<file path="config.mk">
export PLATFORM = asap7
export DESIGN_NAME = fetch_prefetch_unit_flat
export DESIGN_NICKNAME = d
export VERILOG_FILES = /design/src/rtl/fetch_prefetch_unit_if.sv /design/src/rtl/fetch_prefetch_unit.sv /design/src/flat_wrapper.sv
export SDC_FILE = /design/constraint.sdc
export NUM_CORES = 1
export LEC_CHECK = 0
export BUFFER_PORTS_ARGS = -buffer_cell BUFx3_ASAP7_75t_R
export CAP_MARGIN = 20
export CORE_MARGIN = 0.75
export CORE_UTILIZATION = 55
export CORNER = TC
export CTS_CLUSTER_DIAMETER = 50
export DETAILED_ROUTE_END_ITERATION = 16
export HOLD_SLACK_MARGIN = 15.0
export MAX_ROUTING_LAYER = M5
export PLACE_DENSITY = 0.82
export SYNTH_ARGS = -nofsm -noshare
export SYNTH_HDL_FRONTEND = slang
export SYNTH_SLANG_ARGS = --single-unit
</file>
<file path="constraint.sdc">
# times in ps, capacitances in fF
create_clock -name clk -period 460 [get_ports clk]
set_input_delay 69 -clock clk [delete_from_list [all_inputs] [get_ports clk]]
set_output_delay 69 -clock clk [all_outputs]
set_load 2 [all_outputs]
</file>
<file path="src/rtl/fetch_prefetch_unit_if.sv">
// rtl/fetch_prefetch_unit_if.sv - bus bundle between the fetch front end and its decode/ICCM/BIST/controller neighbours
//
// Purpose: groups every non-clock, non-reset signal of fetch_prefetch_unit.
// Modports:
//   master - the fetch unit: drives if_*, fifo_level, bist_rd_*, mem_rd*, mem_wr*
//   slave  - the surroundings: drive redirect_*, if_ready, cntlr_*, bist_* requests, mem_rd_data
interface fetch_prefetch_unit_if #(
    parameter int ADDR_WIDTH = 11,
    parameter int DATA_WIDTH = 32,
    parameter int FIFO_DEPTH = 4
);
    localparam int LEVEL_WIDTH = $clog2(FIFO_DEPTH) + 1;

    logic                   redirect_valid;
    logic [ADDR_WIDTH-1:0]  redirect_addr;

    logic                   if_valid;
    logic                   if_ready;
    logic [DATA_WIDTH-1:0]  if_instr;
    logic [ADDR_WIDTH-1:0]  if_pc;
    logic [LEVEL_WIDTH-1:0] fifo_level;

    logic                   cntlr_wr;
    logic [ADDR_WIDTH-1:0]  cntlr_waddr;
    logic [DATA_WIDTH-1:0]  cntlr_wr_data;

    logic                   bist_en;
    logic                   bist_rd;
    logic [ADDR_WIDTH-1:0]  bist_raddr;
    logic                   bist_wr;
    logic [ADDR_WIDTH-1:0]  bist_waddr;
    logic [DATA_WIDTH-1:0]  bist_wr_data;
    logic [DATA_WIDTH-1:0]  bist_rd_data;
    logic                   bist_rd_valid;

    logic                   mem_rd;
    logic [ADDR_WIDTH-1:0]  mem_rd_addr;
    logic [DATA_WIDTH-1:0]  mem_rd_data;
    logic                   mem_wr;
    logic [ADDR_WIDTH-1:0]  mem_wr_addr;
    logic [DATA_WIDTH-1:0]  mem_wr_data;

    modport master (
        input  redirect_valid, redirect_addr, if_ready,
        input  cntlr_wr, cntlr_waddr, cntlr_wr_data,
        input  bist_en, bist_rd, bist_raddr, bist_wr, bist_waddr, bist_wr_data,
        input  mem_rd_data,
        output if_valid, if_instr, if_pc, fifo_level,
        output bist_rd_data, bist_rd_valid,
        output mem_rd, mem_rd_addr, mem_wr, mem_wr_addr, mem_wr_data
    );

    modport slave (
        output redirect_valid, redirect_addr, if_ready,
        output cntlr_wr, cntlr_waddr, cntlr_wr_data,
        output bist_en, bist_rd, bist_raddr, bist_wr, bist_waddr, bist_wr_data,
        output mem_rd_data,
        input  if_valid, if_instr, if_pc, fifo_level,
        input  bist_rd_data, bist_rd_valid,
        input  mem_rd, mem_rd_addr, mem_wr, mem_wr_addr, mem_wr_data
    );
endinterface

</file>
<file path="src/rtl/fetch_prefetch_unit.sv">
// rtl/fetch_prefetch_unit.sv - instruction fetch front end with prefetch FIFO, redirect flush and BIST takeover
//
// Purpose: owns the fetch PC, issues sequential ICCM word reads, buffers the
// returned instructions in a FIFO_DEPTH-entry prefetch FIFO and hands them to
// decode with a valid/ready handshake.
// Ports:
//   clk  - rising-edge clock
//   rst  - asynchronous active-high reset
//   bus  - fetch_prefetch_unit_if.master (redirect, decode handshake,
//          controller write, BIST request/response, ICCM read/write port)
module fetch_prefetch_unit #(
    parameter int ADDR_WIDTH = 11,
    parameter int DATA_WIDTH = 32,
    parameter int FIFO_DEPTH = 4,
    parameter logic [ADDR_WIDTH-1:0] RESET_PC = '0
) (
    input  logic                 clk,
    input  logic                 rst,
    fetch_prefetch_unit_if.master bus
);
    localparam int PTR_WIDTH   = $clog2(FIFO_DEPTH);
    localparam int LEVEL_WIDTH = PTR_WIDTH + 1;

    logic [ADDR_WIDTH-1:0]  fetch_pc;
    logic [ADDR_WIDTH-1:0]  deliver_pc;
    logic                   inflight;
    logic [ADDR_WIDTH-1:0]  inflight_pc;
    logic                   bist_en_q;
    logic                   bist_rd_valid_q;

    logic [DATA_WIDTH-1:0]  fifo_data [FIFO_DEPTH];
    logic [ADDR_WIDTH-1:0]  fifo_pc   [FIFO_DEPTH];
    logic [PTR_WIDTH-1:0]   rd_ptr;
    logic [PTR_WIDTH-1:0]   wr_ptr;
    logic [LEVEL_WIDTH-1:0] count;

    logic                   redirect_pending;
    logic                   bist_flush;
    logic                   flush;
    logic [LEVEL_WIDTH:0]   occupancy;
    logic                   issue;
    logic                   push;
    logic                   pop;

    // The redirect blocks issue in its own cycle rather than the one after,
    // so the first read at the new address goes out at t+1 and nothing that
    // was issued before the flush can land in the cleared FIFO.
    assign redirect_pending = bus.redirect_valid;

    assign bist_flush = bus.bist_en && !bist_en_q;
    assign flush      = redirect_pending || bist_flush;

    // FIFO slots already owned: buffered entries plus the read whose data
    // returns next cycle. Issuing only below FIFO_DEPTH means a push always
    // finds a free slot.
    assign occupancy = {1'b0, count} + {{LEVEL_WIDTH{1'b0}}, inflight};
    assign issue     = !rst && !bus.bist_en && !redirect_pending
                       && (occupancy < (LEVEL_WIDTH+1)'(FIFO_DEPTH));

    assign push = inflight && !flush;
    assign pop  = (count != '0) && bus.if_ready && !redirect_pending;

    always_ff @(posedge clk or posedge rst) begin
        if (rst) begin
            fetch_pc        <= RESET_PC;
            deliver_pc      <= RESET_PC;
            inflight        <= 1'b0;
            inflight_pc     <= RESET_PC;
            bist_en_q       <= 1'b0;
            bist_rd_valid_q <= 1'b0;
            rd_ptr          <= '0;
            wr_ptr          <= '0;
            count           <= '0;
        end else begin
            bist_en_q       <= bus.bist_en;
            bist_rd_valid_q <= bus.bist_en && bus.bist_rd;
            inflight        <= issue;
            inflight_pc     <= fetch_pc;

            if (redirect_pending) begin
                fetch_pc   <= bus.redirect_addr;
                deliver_pc <= bus.redirect_addr;
            end else begin
                if (pop) begin
                    deliver_pc <= deliver_pc + 1'b1;
                end
                // BIST entry rewinds fetch to the first instruction decode
                // has not yet taken, including one popped this same cycle.
                if (bist_flush) begin
                    fetch_pc <= pop ? deliver_pc + 1'b1 : deliver_pc;
                end else if (issue) begin
                    fetch_pc <= fetch_pc + 1'b1;
                end
            end

            if (flush) begin
                rd_ptr <= '0;
                wr_ptr <= '0;
                count  <= '0;
            end else begin
                if (push) begin
                    wr_ptr <= wr_ptr + 1'b1;
                end
                if (pop) begin
                    rd_ptr <= rd_ptr + 1'b1;
                end
                case ({push, pop})
                    2'b10:   count <= count + 1'b1;
                    2'b01:   count <= count - 1'b1;
                    default: count <= count;
                endcase
            end
        end
    end

    // Entry storage carries no reset; occupancy is tracked by count alone.
    always_ff @(posedge clk) begin
        if (push) begin
            fifo_data[wr_ptr] <= bus.mem_rd_data;
            fifo_pc[wr_ptr]   <= inflight_pc;
        end
    end

    assign bus.if_valid   = (count != '0);
    assign bus.if_instr   = fifo_data[rd_ptr];
    assign bus.if_pc      = fifo_pc[rd_ptr];
    assign bus.fifo_level = count;

    assign bus.bist_rd_data  = bus.mem_rd_data;
    assign bus.bist_rd_valid = bist_rd_valid_q;

    always_comb begin
        bus.mem_rd      = issue;
        bus.mem_rd_addr = fetch_pc;
        bus.mem_wr      = !rst && bus.cntlr_wr;
        bus.mem_wr_addr = bus.cntlr_waddr;
        bus.mem_wr_data = bus.cntlr_wr_data;
        if (bus.bist_en) begin
            bus.mem_rd      = !rst && bus.bist_rd;
            bus.mem_rd_addr = bus.bist_raddr;
            bus.mem_wr      = !rst && bus.bist_wr;
            bus.mem_wr_addr = bus.bist_waddr;
            bus.mem_wr_data = bus.bist_wr_data;
        end
    end
endmodule

</file>
<file path="src/flat_wrapper.sv">
// flat-port wrapper written by rule: the top's interface ports become plain ports
module fetch_prefetch_unit_flat 
#(
    parameter int ADDR_WIDTH = 11,
    parameter int DATA_WIDTH = 32,
    parameter int FIFO_DEPTH = 4,
    parameter logic [ADDR_WIDTH-1:0] RESET_PC = '0
)
  (clk, rst, bus_redirect_valid, bus_redirect_addr, bus_if_ready, bus_cntlr_wr, bus_cntlr_waddr, bus_cntlr_wr_data, bus_bist_en, bus_bist_rd, bus_bist_raddr, bus_bist_wr, bus_bist_waddr, bus_bist_wr_data, bus_mem_rd_data, bus_if_valid, bus_if_instr, bus_if_pc, bus_fifo_level, bus_bist_rd_data, bus_bist_rd_valid, bus_mem_rd, bus_mem_rd_addr, bus_mem_wr, bus_mem_wr_addr, bus_mem_wr_data);
  fetch_prefetch_unit_if #(.ADDR_WIDTH(ADDR_WIDTH), .DATA_WIDTH(DATA_WIDTH), .FIFO_DEPTH(FIFO_DEPTH)) bus_i ();
  input  logic clk;
  input  logic rst;
  input wire logic [$bits(bus_i.redirect_valid)-1:0] bus_redirect_valid;
  input wire logic [$bits(bus_i.redirect_addr)-1:0] bus_redirect_addr;
  input wire logic [$bits(bus_i.if_ready)-1:0] bus_if_ready;
  input wire logic [$bits(bus_i.cntlr_wr)-1:0] bus_cntlr_wr;
  input wire logic [$bits(bus_i.cntlr_waddr)-1:0] bus_cntlr_waddr;
  input wire logic [$bits(bus_i.cntlr_wr_data)-1:0] bus_cntlr_wr_data;
  input wire logic [$bits(bus_i.bist_en)-1:0] bus_bist_en;
  input wire logic [$bits(bus_i.bist_rd)-1:0] bus_bist_rd;
  input wire logic [$bits(bus_i.bist_raddr)-1:0] bus_bist_raddr;
  input wire logic [$bits(bus_i.bist_wr)-1:0] bus_bist_wr;
  input wire logic [$bits(bus_i.bist_waddr)-1:0] bus_bist_waddr;
  input wire logic [$bits(bus_i.bist_wr_data)-1:0] bus_bist_wr_data;
  input wire logic [$bits(bus_i.mem_rd_data)-1:0] bus_mem_rd_data;
  output wire logic [$bits(bus_i.if_valid)-1:0] bus_if_valid;
  output wire logic [$bits(bus_i.if_instr)-1:0] bus_if_instr;
  output wire logic [$bits(bus_i.if_pc)-1:0] bus_if_pc;
  output wire logic [$bits(bus_i.fifo_level)-1:0] bus_fifo_level;
  output wire logic [$bits(bus_i.bist_rd_data)-1:0] bus_bist_rd_data;
  output wire logic [$bits(bus_i.bist_rd_valid)-1:0] bus_bist_rd_valid;
  output wire logic [$bits(bus_i.mem_rd)-1:0] bus_mem_rd;
  output wire logic [$bits(bus_i.mem_rd_addr)-1:0] bus_mem_rd_addr;
  output wire logic [$bits(bus_i.mem_wr)-1:0] bus_mem_wr;
  output wire logic [$bits(bus_i.mem_wr_addr)-1:0] bus_mem_wr_addr;
  output wire logic [$bits(bus_i.mem_wr_data)-1:0] bus_mem_wr_data;
  assign bus_i.redirect_valid = bus_redirect_valid;
  assign bus_i.redirect_addr = bus_redirect_addr;
  assign bus_i.if_ready = bus_if_ready;
  assign bus_i.cntlr_wr = bus_cntlr_wr;
  assign bus_i.cntlr_waddr = bus_cntlr_waddr;
  assign bus_i.cntlr_wr_data = bus_cntlr_wr_data;
  assign bus_i.bist_en = bus_bist_en;
  assign bus_i.bist_rd = bus_bist_rd;
  assign bus_i.bist_raddr = bus_bist_raddr;
  assign bus_i.bist_wr = bus_bist_wr;
  assign bus_i.bist_waddr = bus_bist_waddr;
  assign bus_i.bist_wr_data = bus_bist_wr_data;
  assign bus_i.mem_rd_data = bus_mem_rd_data;
  assign bus_if_valid = bus_i.if_valid;
  assign bus_if_instr = bus_i.if_instr;
  assign bus_if_pc = bus_i.if_pc;
  assign bus_fifo_level = bus_i.fifo_level;
  assign bus_bist_rd_data = bus_i.bist_rd_data;
  assign bus_bist_rd_valid = bus_i.bist_rd_valid;
  assign bus_mem_rd = bus_i.mem_rd;
  assign bus_mem_rd_addr = bus_i.mem_rd_addr;
  assign bus_mem_wr = bus_i.mem_wr;
  assign bus_mem_wr_addr = bus_i.mem_wr_addr;
  assign bus_mem_wr_data = bus_i.mem_wr_data;
  fetch_prefetch_unit #(.ADDR_WIDTH(ADDR_WIDTH), .DATA_WIDTH(DATA_WIDTH), .FIFO_DEPTH(FIFO_DEPTH), .RESET_PC(RESET_PC)) u_core (.clk(clk), .rst(rst), .bus(bus_i));
endmodule
</file>
==> metrics.txt, run 1 <==
Worst Hold Slack=20.2 ps; critical path arrival=365 ps; CTS Root Cell=BUFx4; M4 routed wirelength=355 um; total clock sinks=215; maximum clock frequency=2300 MHz; floorplan row count=62; WL/cell=1.87 um; delay contributed by the slowest stage of the critical path=65 ps; worst setup slack after placement=88.7 ps; area taken by flip-flops and latches=66.5 um2; routability congestion estimate from global placement=0.630; Starting Density=56.0%; final slew viol count=0; Max FO, Critical Path=112; cell repeated most along the worst path=AO21x1; required arrival time at the worst endpoint=391 ps; area of the core region=284 um2; Tmin final=434 ps; total wire length after detailed routing=3.30 mm; vias in the first global route=11741; length of routed wiring on M2=1.22 mm; total via count in the routed design=12176; drt drc=0; Syn. warnings=1; count of pins on the block boundary=284; Antenna Violating Nets Remaining=0; outcome=complete, no violations; setup violation total in the final timing report=0; global route overflow=0; total negative slack for setup checks=0 ps; clock-pin slew on the worst setup and hold paths=16 ps; largest net degree at the start of global routing=113; relative slew slack=46.7%; fraction of the cycle the final worst path needs=94.4%; unrepaired setup endpoints after global routing=false; leakage component of the power=0.182 uW; diode count=0; sum of buffers and inverters on the critical path=2; overall die width=18.5 um; proportion of layout cells with a drive suffix above 1=42.4%; Max Cap Violations=0; total M3 wirelength after detailed routing=1.58 mm; count of mapped cells out of synthesis=1284; global-route wire length before repair=5.37 mm; type of the most critical hold path=in -> reg; leading cell types in the layout, fill and taps excluded=BUFx3, AO21x1, DFFHQNx1, AND2x2, NOR2x1; number of levels in the clock H-tree=1; CP endpoint kind=output pin; cell type of the slowest stage on the worst timing path=DFFASRHQNx1; floorplan die height=18.5 um; async set-or-reset flop fraction in the synthesized netlist=20.0%; ratio of total power to cell area=7690 nW/um2; critical path, cell by cell=BUFx8, NOR2x1, AO21x1, AO21x1, BUFx3; GR Util All Layers=15.2%; commonest non-fill, non-tap cell in the layout=BUFx3; Hold Fails Final Rpt=0; worst clock skew=6.10 ps; number of nets in the finished design=1771; worst slew pin tran=170 ps; proportion of synthesized chip area in sequential cells=41.8%; path type of the worst setup path=reg -> out; netlist area before placement=159 um2; sum of net half-perimeters after detailed placement=2.24 mm; number of CTS-inserted buffers=26; relative area change from synthesis to final layout=23.1%; Die ar.=342 um2; IR drop worst, VDD=3.16 mV; CTS tree=built; maximum buffer depth of the clock tree=3; first-pass detailed-route iteration total=3; Filler Cell Count=1437; Setup Fix Bufs, Post-CTS=0; Seq cells post-synth=215; Initial DRC Count=206; ys flop type=DFFHQNx1; Clock Latency Late Sink=97 ps; kind of cell adding the most delay to the critical path=buffers and inverters; IO Port Bufs=283; Vias per Instance=6.90; crit path launch type=register; area of the multi-input gates=78.4 um2; post-route worst setup slack=25.6 ps; count of different cell masters after synthesis=35; synthesized area divided by synthesized cell count=0.124 um2
-- metrics by stage --
stage	cells	cell area [um2]	utilization, %	total power (uW)
after floorplan	1326	161	-	924
after CTS	1765	196	68.9	1510
after detailed placement	1629	182	64.2	1050
after global routing	1765	196	68.9	1550
after global placement	1629	182	64.2	1040
final	1765	196	68.9	1510
-- state kept, by name (all words and copies together), names as in the netlist --
name,flops
u_core.bist_en_q,1
u_core.bus.bist_rd_valid,1
u_core.bus.fifo_level,3
u_core.deliver_pc,11
u_core.fetch_pc,11
u_core.fifo_data,128
u_core.fifo_pc,44
u_core.inflight,1
u_core.inflight_pc,11
u_core.rd_ptr,2
u_core.wr_ptr,2
-- cell families after synthesis --
| family | after synthesis | synth area share, % |
|---|---|---|
| flops | 215 | 41.8 |
| simple gates | 411 | 23.2 |
| xor+xnor | 12 | 1.21 |
| fa+ha+maj | 1 | 0.128 |
| buf+inv | 235 | 8.79 |
| other cells | 1 | 0.0275 |
| compound gates | 409 | 24.8 |
-- Yosys cell counts, drive strengths merged, types with 2 or more instances --
cell / number / share of area (%)
XNOR2: 8 / 0.81
OA21: 31 / 2.0
OAI21: 7 / 0.51
OR5: 5 / 0.37
DFFHQN: 172 / 32
NOR3: 3 / 0.30
XOR2: 4 / 0.40
OR4: 15 / 0.96
DFFASRHQN: 43 / 10
AND5: 4 / 0.40
OR3: 12 / 0.66
OA211: 47 / 3.4
AO221: 6 / 0.55
AOI21: 25 / 1.8
OR2: 7 / 0.39
AO21: 287 / 16
AND3: 18 / 0.99
OA22: 2 / 0.18
AND2: 155 / 8.5
BUF: 120 / 5.6
INV: 115 / 3.2
NOR2: 114 / 6.3
NAND2: 77 / 4.2
-- layout make-up --
class,instances,area share [%]
well taps,124,1.85
clock inverters,1,0.164
multi-input cells,833,40.1
flip-flops and latches,215,34.0
clock buffers,46,3.41
repair buffers,388,16.9
inverters,115,2.59
tie cells,43,0.962
-- worst register-to-register path: cells and delay by family (launching register included) --
kind | cells | stage delay, ps
AOI/OAI and AO/OA | 1 | 25
and+or+nand+nor | 3 | 135
buffers and inverters | 2 | 91
DFF | 1 | 88
-- path summary, 6_finish.rpt --
kind	from	end	slack (ps)	depth (start not counted)
setup / recovery	u_core.rd_ptr[0]	bus_if_instr[7]	26	5
hold / removal	bus_redirect_addr[6]	u_core.deliver_pc[6]	20	3
setup reg to reg	u_core.inflight	u_core.fifo_data[1][15]	113	6
hold reg to reg	u_core.fetch_pc[9]	u_core.inflight_pc[9]	65	1
max in group asynchronous	rst	u_core.inflight_pc[8]	377	5
min in group asynchronous	rst	u_core.bus.fifo_level[1]	29	5
-- where the power goes --
| part | total (uW) | internal (uW) | leakage [uW] | switching, uW |
|---|---|---|---|---|
| Combinational | 382 | 224 | 0.129 | 157 |
| Sequential | 662 | 620 | 0.0450 | 41.1 |
| Clock | 462 | 265 | 0.00881 | 197 |
-- timing repair --
item,4_1_cts,5_1_grt
hold buffers,89,0
hold endpoints to repair,157,0
gates resized for setup,0,1
setup endpoints to repair,0,2
-- per-layer routing --
layer	track usage, %	share of wire, %
M5	3.39	4.7
M6	-	0
M7	-	0
M2	26.5	37
M4	3.18	11
M3	23.6	48
(Power assumes the default switching activity.)
==> run 2: changes to the inputs <==
--- a/config.mk
+++ b/config.mk
@@ -8,13 +8,12 @@
 export BUFFER_PORTS_ARGS = -buffer_cell BUFx3_ASAP7_75t_R
 export CAP_MARGIN = 20
 export CORE_MARGIN = 0.75
-export CORE_UTILIZATION = 55
+export CORE_UTILIZATION = 30
 export CORNER = TC
 export CTS_CLUSTER_DIAMETER = 50
 export DETAILED_ROUTE_END_ITERATION = 16
 export HOLD_SLACK_MARGIN = 15.0
 export MAX_ROUTING_LAYER = M5
-export PLACE_DENSITY = 0.82
 export SYNTH_ARGS = -nofsm -noshare
 export SYNTH_HDL_FRONTEND = slang
 export SYNTH_SLANG_ARGS = --single-unit
==> run 2 against run 1 <==
Via count down 3.0%. Clock-buffer cell count decreased by 25. Die area increased by 76%. Power down 1.9%. Register-to-register slack better by 8 ps. Combinational power decreased by 1%. Final cell count shrank 0.96%. Clock skew rose by 2.7 ps. Worst hold slack better by 1.3 ps. Largest power group unchanged. Global-route usage shrank 5.7 points.
==> metrics.txt, run 2 (synthesized netlist as in run 1, its figures left out) <==
outcome=complete, no violations; Setup Fix Bufs, Post-CTS=0 (unchanged); vias in the first global route=11188 (-4.7%); global-route wire length before repair=5.72 mm (+6.6%); final slew viol count=0 (unchanged); clock-pin slew on the worst setup and hold paths=17 ps (about the same); Hold Fails Final Rpt=0 (unchanged); relative area change from synthesis to final layout=21.3%; leading registers by flop count=u_core.fifo_data: 128 flops, u_core.fifo_pc: 44 flops; worst clock skew=8.80 ps (+2.70 ps); maximum clock frequency=2330 MHz (+1.1%); Tmin final=430 ps (-4.90 ps); # resized after CTS=0 (unchanged); unrepaired setup endpoints after global routing=false; area of placed instances=184 um2 (+1.2%); Filler Cell Count=2504 (+74%); routability congestion estimate from global placement=0.673 (+6.8%); Vias per Instance=6.76 (-2.0%); fraction of the cycle the final worst path needs=93.4% (-1.1 points); area of the core region=528 um2 (+86%); WL/cell=2.14 um (+14%); count of pins on the block boundary=284 (unchanged); relative slew slack=51.7% (+4.9 points); Initial DRC Count=228 (+11%); commonest non-fill, non-tap cell in the layout=BUFx3; Worst Hold Slack=21.4 ps (+1.26 ps); CP endpoint kind=output pin; diode count=0 (unchanged); path type of the worst setup path=reg -> out; total via count in the routed design=11816 (-3.0%); Max FO, Critical Path=50 (-55%); required arrival time at the worst endpoint=391 ps (about the same); IO Port Bufs=283 (unchanged); post-route worst setup slack=30.5 ps (+4.90 ps); Layout Cell Area excl Fill=193 um2 (-1.4%); number of nets in the finished design=1719 (-2.9%); Max Cap Violations=0 (unchanged); sum of net half-perimeters after detailed placement=2.61 mm (+16%); number of CTS-inserted buffers=14 (-46%); crit path launch type=register; total negative slack for setup checks=0 ps (unchanged); ratio of total power to cell area=7660 nW/um2 (-0.49%); CTS tree=built; first-pass detailed-route iteration total=4 (+1); register bank with the most flops=u_core.fifo_data; number of levels in the clock H-tree=1 (unchanged); Antenna Violating Nets Remaining=0 (unchanged); CTS Root Cell=BUFx8; floorplan die height=24.5 um (+33%); global route overflow=0 (unchanged); critical path arrival=361 ps (-5 ps); Starting Density=30.1% (-26 points); worst slew pin tran=155 ps (-15.8 ps); GR Util All Layers=9.46% (-5.7 points); IR drop worst, VDD=2.62 mV (-17%); type of the most critical hold path=in -> reg; leading cell types in the layout, fill and taps excluded=BUFx3, AO21x1, DFFHQNx1, AND2x2, NOR2x1; drt drc=0 (unchanged); leakage component of the power=0.180 uW (-1.1%); proportion of layout cells with a drive suffix above 1=40.1% (-2.3 points); overall power consumption=1480 uW (-1.9%); maximum buffer depth of the clock tree=3 (unchanged); Die ar.=601 um2 (+76%); worst setup slack after placement=118 ps (+29.8 ps); flop-to-flop setup slack=121 ps (+8 ps); hold-fix buffer count after cts=41 (-54%); Clock Latency Late Sink=83 ps (-14 ps); setup violation total in the final timing report=0 (unchanged); total wire length after detailed routing=3.75 mm (+13%); total clock sinks=215 (unchanged); max reg flops=128 (unchanged); largest net degree at the start of global routing=76 (-33%); floorplan row count=85 (+37%); overall die width=24.5 um (+33%)
[run 2: power by group]
| group | internal, uW | switching, uW |
|---|---|---|
| Clock | 238 | 199 |
| Sequential | 620 | 41.1 |
| Combinational | 220 | 157 |
| Total | 1080 | 398 |
[run 2: critical path, stage by stage, from the launching register on]
cell	delay (ps)
DFFASRHQNx1	105
BUFx10	56
NAND2x1	14
OA211x2	36
AO21x1	24
BUFx3	21
[run 2: path summary, 6_finish.rpt]
check                                          from                       end  cells after the start
worst max-delay path               u_core.rd_ptr[0]          bus_if_instr[16]                      5
worst min-delay path                    bus_bist_rd  u_core.bus.bist_rd_valid                      3
worst max register to register      u_core.inflight   u_core.fifo_data[2][20]                      6
worst min register to register  u_core.fetch_pc[10]       u_core.fetch_pc[10]                      1
max in group asynchronous                       rst      u_core.deliver_pc[2]                      4
min in group asynchronous                       rst          u_core.wr_ptr[0]                      3
[run 2: layer usage]
metal	track usage (%)	up-vias	routed length (um)
M7	-	-	0
M6	-	0	0
M5	1.61	0	114
M4	2.27	125	330
M3	14.3	634	1720
M2	17.2	6339	1590
M1	-	4718	-
[run 2: area by class of cell]
class	count	area (um2)	share of cell area [%]
sequential	215	66.5	34.5
inverter	115	5.07	2.63
clock inverter	3	0.277	0.144
timing repair buffer	348	30.5	15.8
clock buffer	21	5.23	2.71
tie	43	1.88	0.976
tap	170	4.96	2.57
multi-input combinational	833	78.4	40.7
[run 2: through the flow]
step / util (%) / cells
global placement: 34.9 / 1682
global route: 36.5 / 1748
floorplan: - / 1326
CTS: 36.5 / 1747
finish: 36.5 / 1748
detailed placement: 34.9 / 1682
==> run 3: changes to the inputs <==
==> constraint.sdc (replaced) <==
# times in ps, capacitances in fF
create_clock -name clk -period 460 [get_ports clk]
set_input_delay 69 -clock clk [delete_from_list [all_inputs] [get_ports clk]]
set_output_delay 69 -clock clk [all_outputs]
set_load 10 [all_outputs]
==> run 3 against run 2 <==
The run now ends with max-slew violations, negative setup slack unresolved. Register-to-register slack worse by 4 ps. Sequential power about the same. Sequential share of layout area is 0.15 points higher. Clock skew down 1.3 ps. Final cell count fell by 0.40%. Critical endpoint is now bus_if_instr[9]. Highest routed layer unchanged.
==> metrics.txt, run 3 (synthesized netlist as in run 1, its figures left out) <==
Tmin final=525 ps (+95.2 ps); cell type of the slowest stage on the worst timing path=DFFASRHQNx1; Worst Reg-to-Reg Cells=5 (-1); end point of the critical path=bus_if_instr[9]; number of nets in the finished design=1712 (-0.41%); crit path launch type=register; max reg flops=128 (unchanged); global-route wire length before repair=5.69 mm (-0.58%); required arrival time at the worst endpoint=391 ps (about the same); outcome=finished with violations; floorplan row count=85 (unchanged); unrepaired setup endpoints after global routing=false; vias in the first global route=11108 (-0.72%); failing checks=max-slew violations, negative setup slack; area of the multi-input gates=78.5 um2 (about the same); maximum clock frequency=1910 MHz (-18%); total via count in the routed design=11789 (-0.23%); routability congestion estimate from global placement=0.681 (+1.1%); CP endpoint kind=output pin; clock-pin slew on the worst setup and hold paths=16 ps (about the same); delay contributed by the slowest stage of the critical path=68 ps (-36 ps); overall power consumption=1620 uW (+9.4%); number of levels in the clock H-tree=1 (unchanged); sum of net half-perimeters after detailed placement=2.52 mm (-3.5%); WL/cell=2.13 um (-0.51%); relative slew slack=-18.7% (-70 points); ratio of total power to cell area=8420 nW/um2 (+9.9%); leakage component of the power=0.178 uW (-1.4%); diode count=0 (unchanged); Antenna Violating Nets Remaining=0 (unchanged); Clock Latency Late Sink=82 ps (about the same); number of CTS-inserted buffers=14 (unchanged); R2R Path Start=u_core.inflight; switching component of the power=552 uW (+39%); worst clock skew=7.53 ps (-1.27 ps); Vias per Instance=6.77 (+0.17%); total wire length after detailed routing=3.71 mm (-0.91%); leading registers by flop count=u_core.fifo_data: 128 flops, u_core.fifo_pc: 44 flops; CTS tree=built; floorplan die height=24.5 um (unchanged); GR Util All Layers=9.40% (-0.053 points); drt drc=0 (unchanged); relative contribution of the clock network to total power=26.4% (-3.2 points); Max FO, Critical Path=112 (+120%); setup violation total in the final timing report=22 (+22); first-pass detailed-route iteration total=4 (unchanged); global route overflow=0 (unchanged); combinational group share of total power=32.7% (+7.1 points); IO Port Bufs=283 (unchanged); area taken by flip-flops and latches=66.5 um2 (unchanged); maximum buffer depth of the clock tree=3 (unchanged); worst setup path start=u_core.rd_ptr[0]; final slew viol count=64 (+64); flop-to-flop setup slack=117 ps (-4 ps); count of pins on the block boundary=284 (unchanged); overall die width=24.5 um (unchanged); Die ar.=601 um2 (unchanged); critical path arrival=456 ps (+95 ps); length of routed wiring on M2=1.54 mm (-3.0%); Filler Cell Count=2462 (-1.7%); proportion of layout cells with a drive suffix above 1=39.9% (-0.20 points); Initial DRC Count=248 (+8.8%); total clock sinks=215 (unchanged); largest net degree at the start of global routing=113 (+49%); relative area change from synthesis to final layout=20.8%; area of the core region=528 um2 (unchanged); path type of the worst setup path=reg -> out; switching portion of total power=34.2% (+7.3 points); IR drop worst, VDD=2.81 mV (+7.2%); share of power burned in registers=40.9% (-3.9 points); CTS Root Cell=BUFx8; Hold Fails Final Rpt=0 (unchanged); register bank with the most flops=u_core.fifo_data; Max Cap Violations=0 (unchanged); Starting Density=30.1% (unchanged); M4 routed wirelength=344 um (+4.2%); internal cell power=1060 uW (-1.5%); critical path, cell by cell=BUFx10, NAND2x1, OA211x2, AO21x1, BUFx3; worst slew pin tran=380 ps (+225 ps); Crit Reg-Reg Endpoint=u_core.fifo_pc[3][9]; type of the most critical hold path=in -> async; total M3 wirelength after detailed routing=1.73 mm (+0.64%); commonest non-fill, non-tap cell in the layout=BUFx3; post-route worst setup slack=-64.8 ps (-95.2 ps); leading cell types in the layout, fill and taps excluded=BUFx3, AO21x1, DFFHQNx1, AND2x2, NOR2x1; Worst Hold Slack=20.7 ps (-0.722 ps); fraction of the cycle the final worst path needs=114% (+21 points)
run 3: worst max-delay path: cells and delay by family (launching register included):
kind | cells | cell delay, ps
AND/OR/NAND/NOR | 1 | 59
flip-flops | 1 | 68
AO/OA/AOI/OAI | 2 | 59
buffers and inverters | 2 | 71
run 3: repair_timing:
action,4_1_cts,5_1_grt
setup buffers,0,0
hold endpoints to repair,136,1
setup endpoints to repair,0,17
hold buffers,42,1
gates resized for setup,0,1
run 3: how the worst min path moves through the flow:
stage / startpoint / to / slack (ps) / cells past startpoint
6_report: rst / u_core.bus.bist_rd_valid / 21 / 4
5_1_grt: rst / u_core.bus.bist_rd_valid / 18 / 4
4_1_cts: bus_redirect_addr[6] / u_core.deliver_pc[6] / 15 / 2
3_5_place_dp: u_core.fetch_pc[10] / u_core.fetch_pc[10] / 66 / 1
3_3_place_gp: u_core.fetch_pc[10] / u_core.fetch_pc[10] / 66 / 1
2_1_floorplan: bus_bist_en / u_core.bist_en_q / 59 / 0
run 3: cell type report:
type | instances | share of cell area (%)
flip-flops and latches | 215 | 34.6
inverters | 115 | 2.64
multi-input cells | 833 | 40.9
clock inverters | 5 | 0.365
well taps | 170 | 2.58
clock buffers | 19 | 2.48
repair buffers | 341 | 15.4
tie cells | 43 | 0.980
run 3: through the flow:
step	cells	cell area (um2)	util, %	setup TNS, ps	setup WS [ps]
finish	1741	192	36.4	-917	-64.8
global route	1741	192	36.4	0	4.39
CTS	1740	192	36.3	0	23.8
detailed placement	1674	183	34.7	0	104
global placement	1674	183	34.7	0	108
floorplan	1326	161	-	0	49.3
run 3: power groups by stage:
stage / Combinational (uW) / Clock, uW / Sequential, uW
2_1_floorplan: 401 / 0 / 672
3_3_place_gp: 522 / 0 / 677
3_5_place_dp: 523 / 0 / 678
4_1_cts: 531 / 435 / 661
5_1_grt: 547 / 449 / 663
6_report: 528 / 427 / 661
run 3: per-layer routing:
metal | track usage [%] | vias to the layer above | share of wire (%)
M1 | - | 4704 | -
M2 | 16.6 | 6325 | 41
M3 | 14.6 | 639 | 47
M4 | 2.49 | 121 | 9.3
M5 | 1.47 | 0 | 2.7
M6 | - | 0 | 0
M7 | - | - | 0
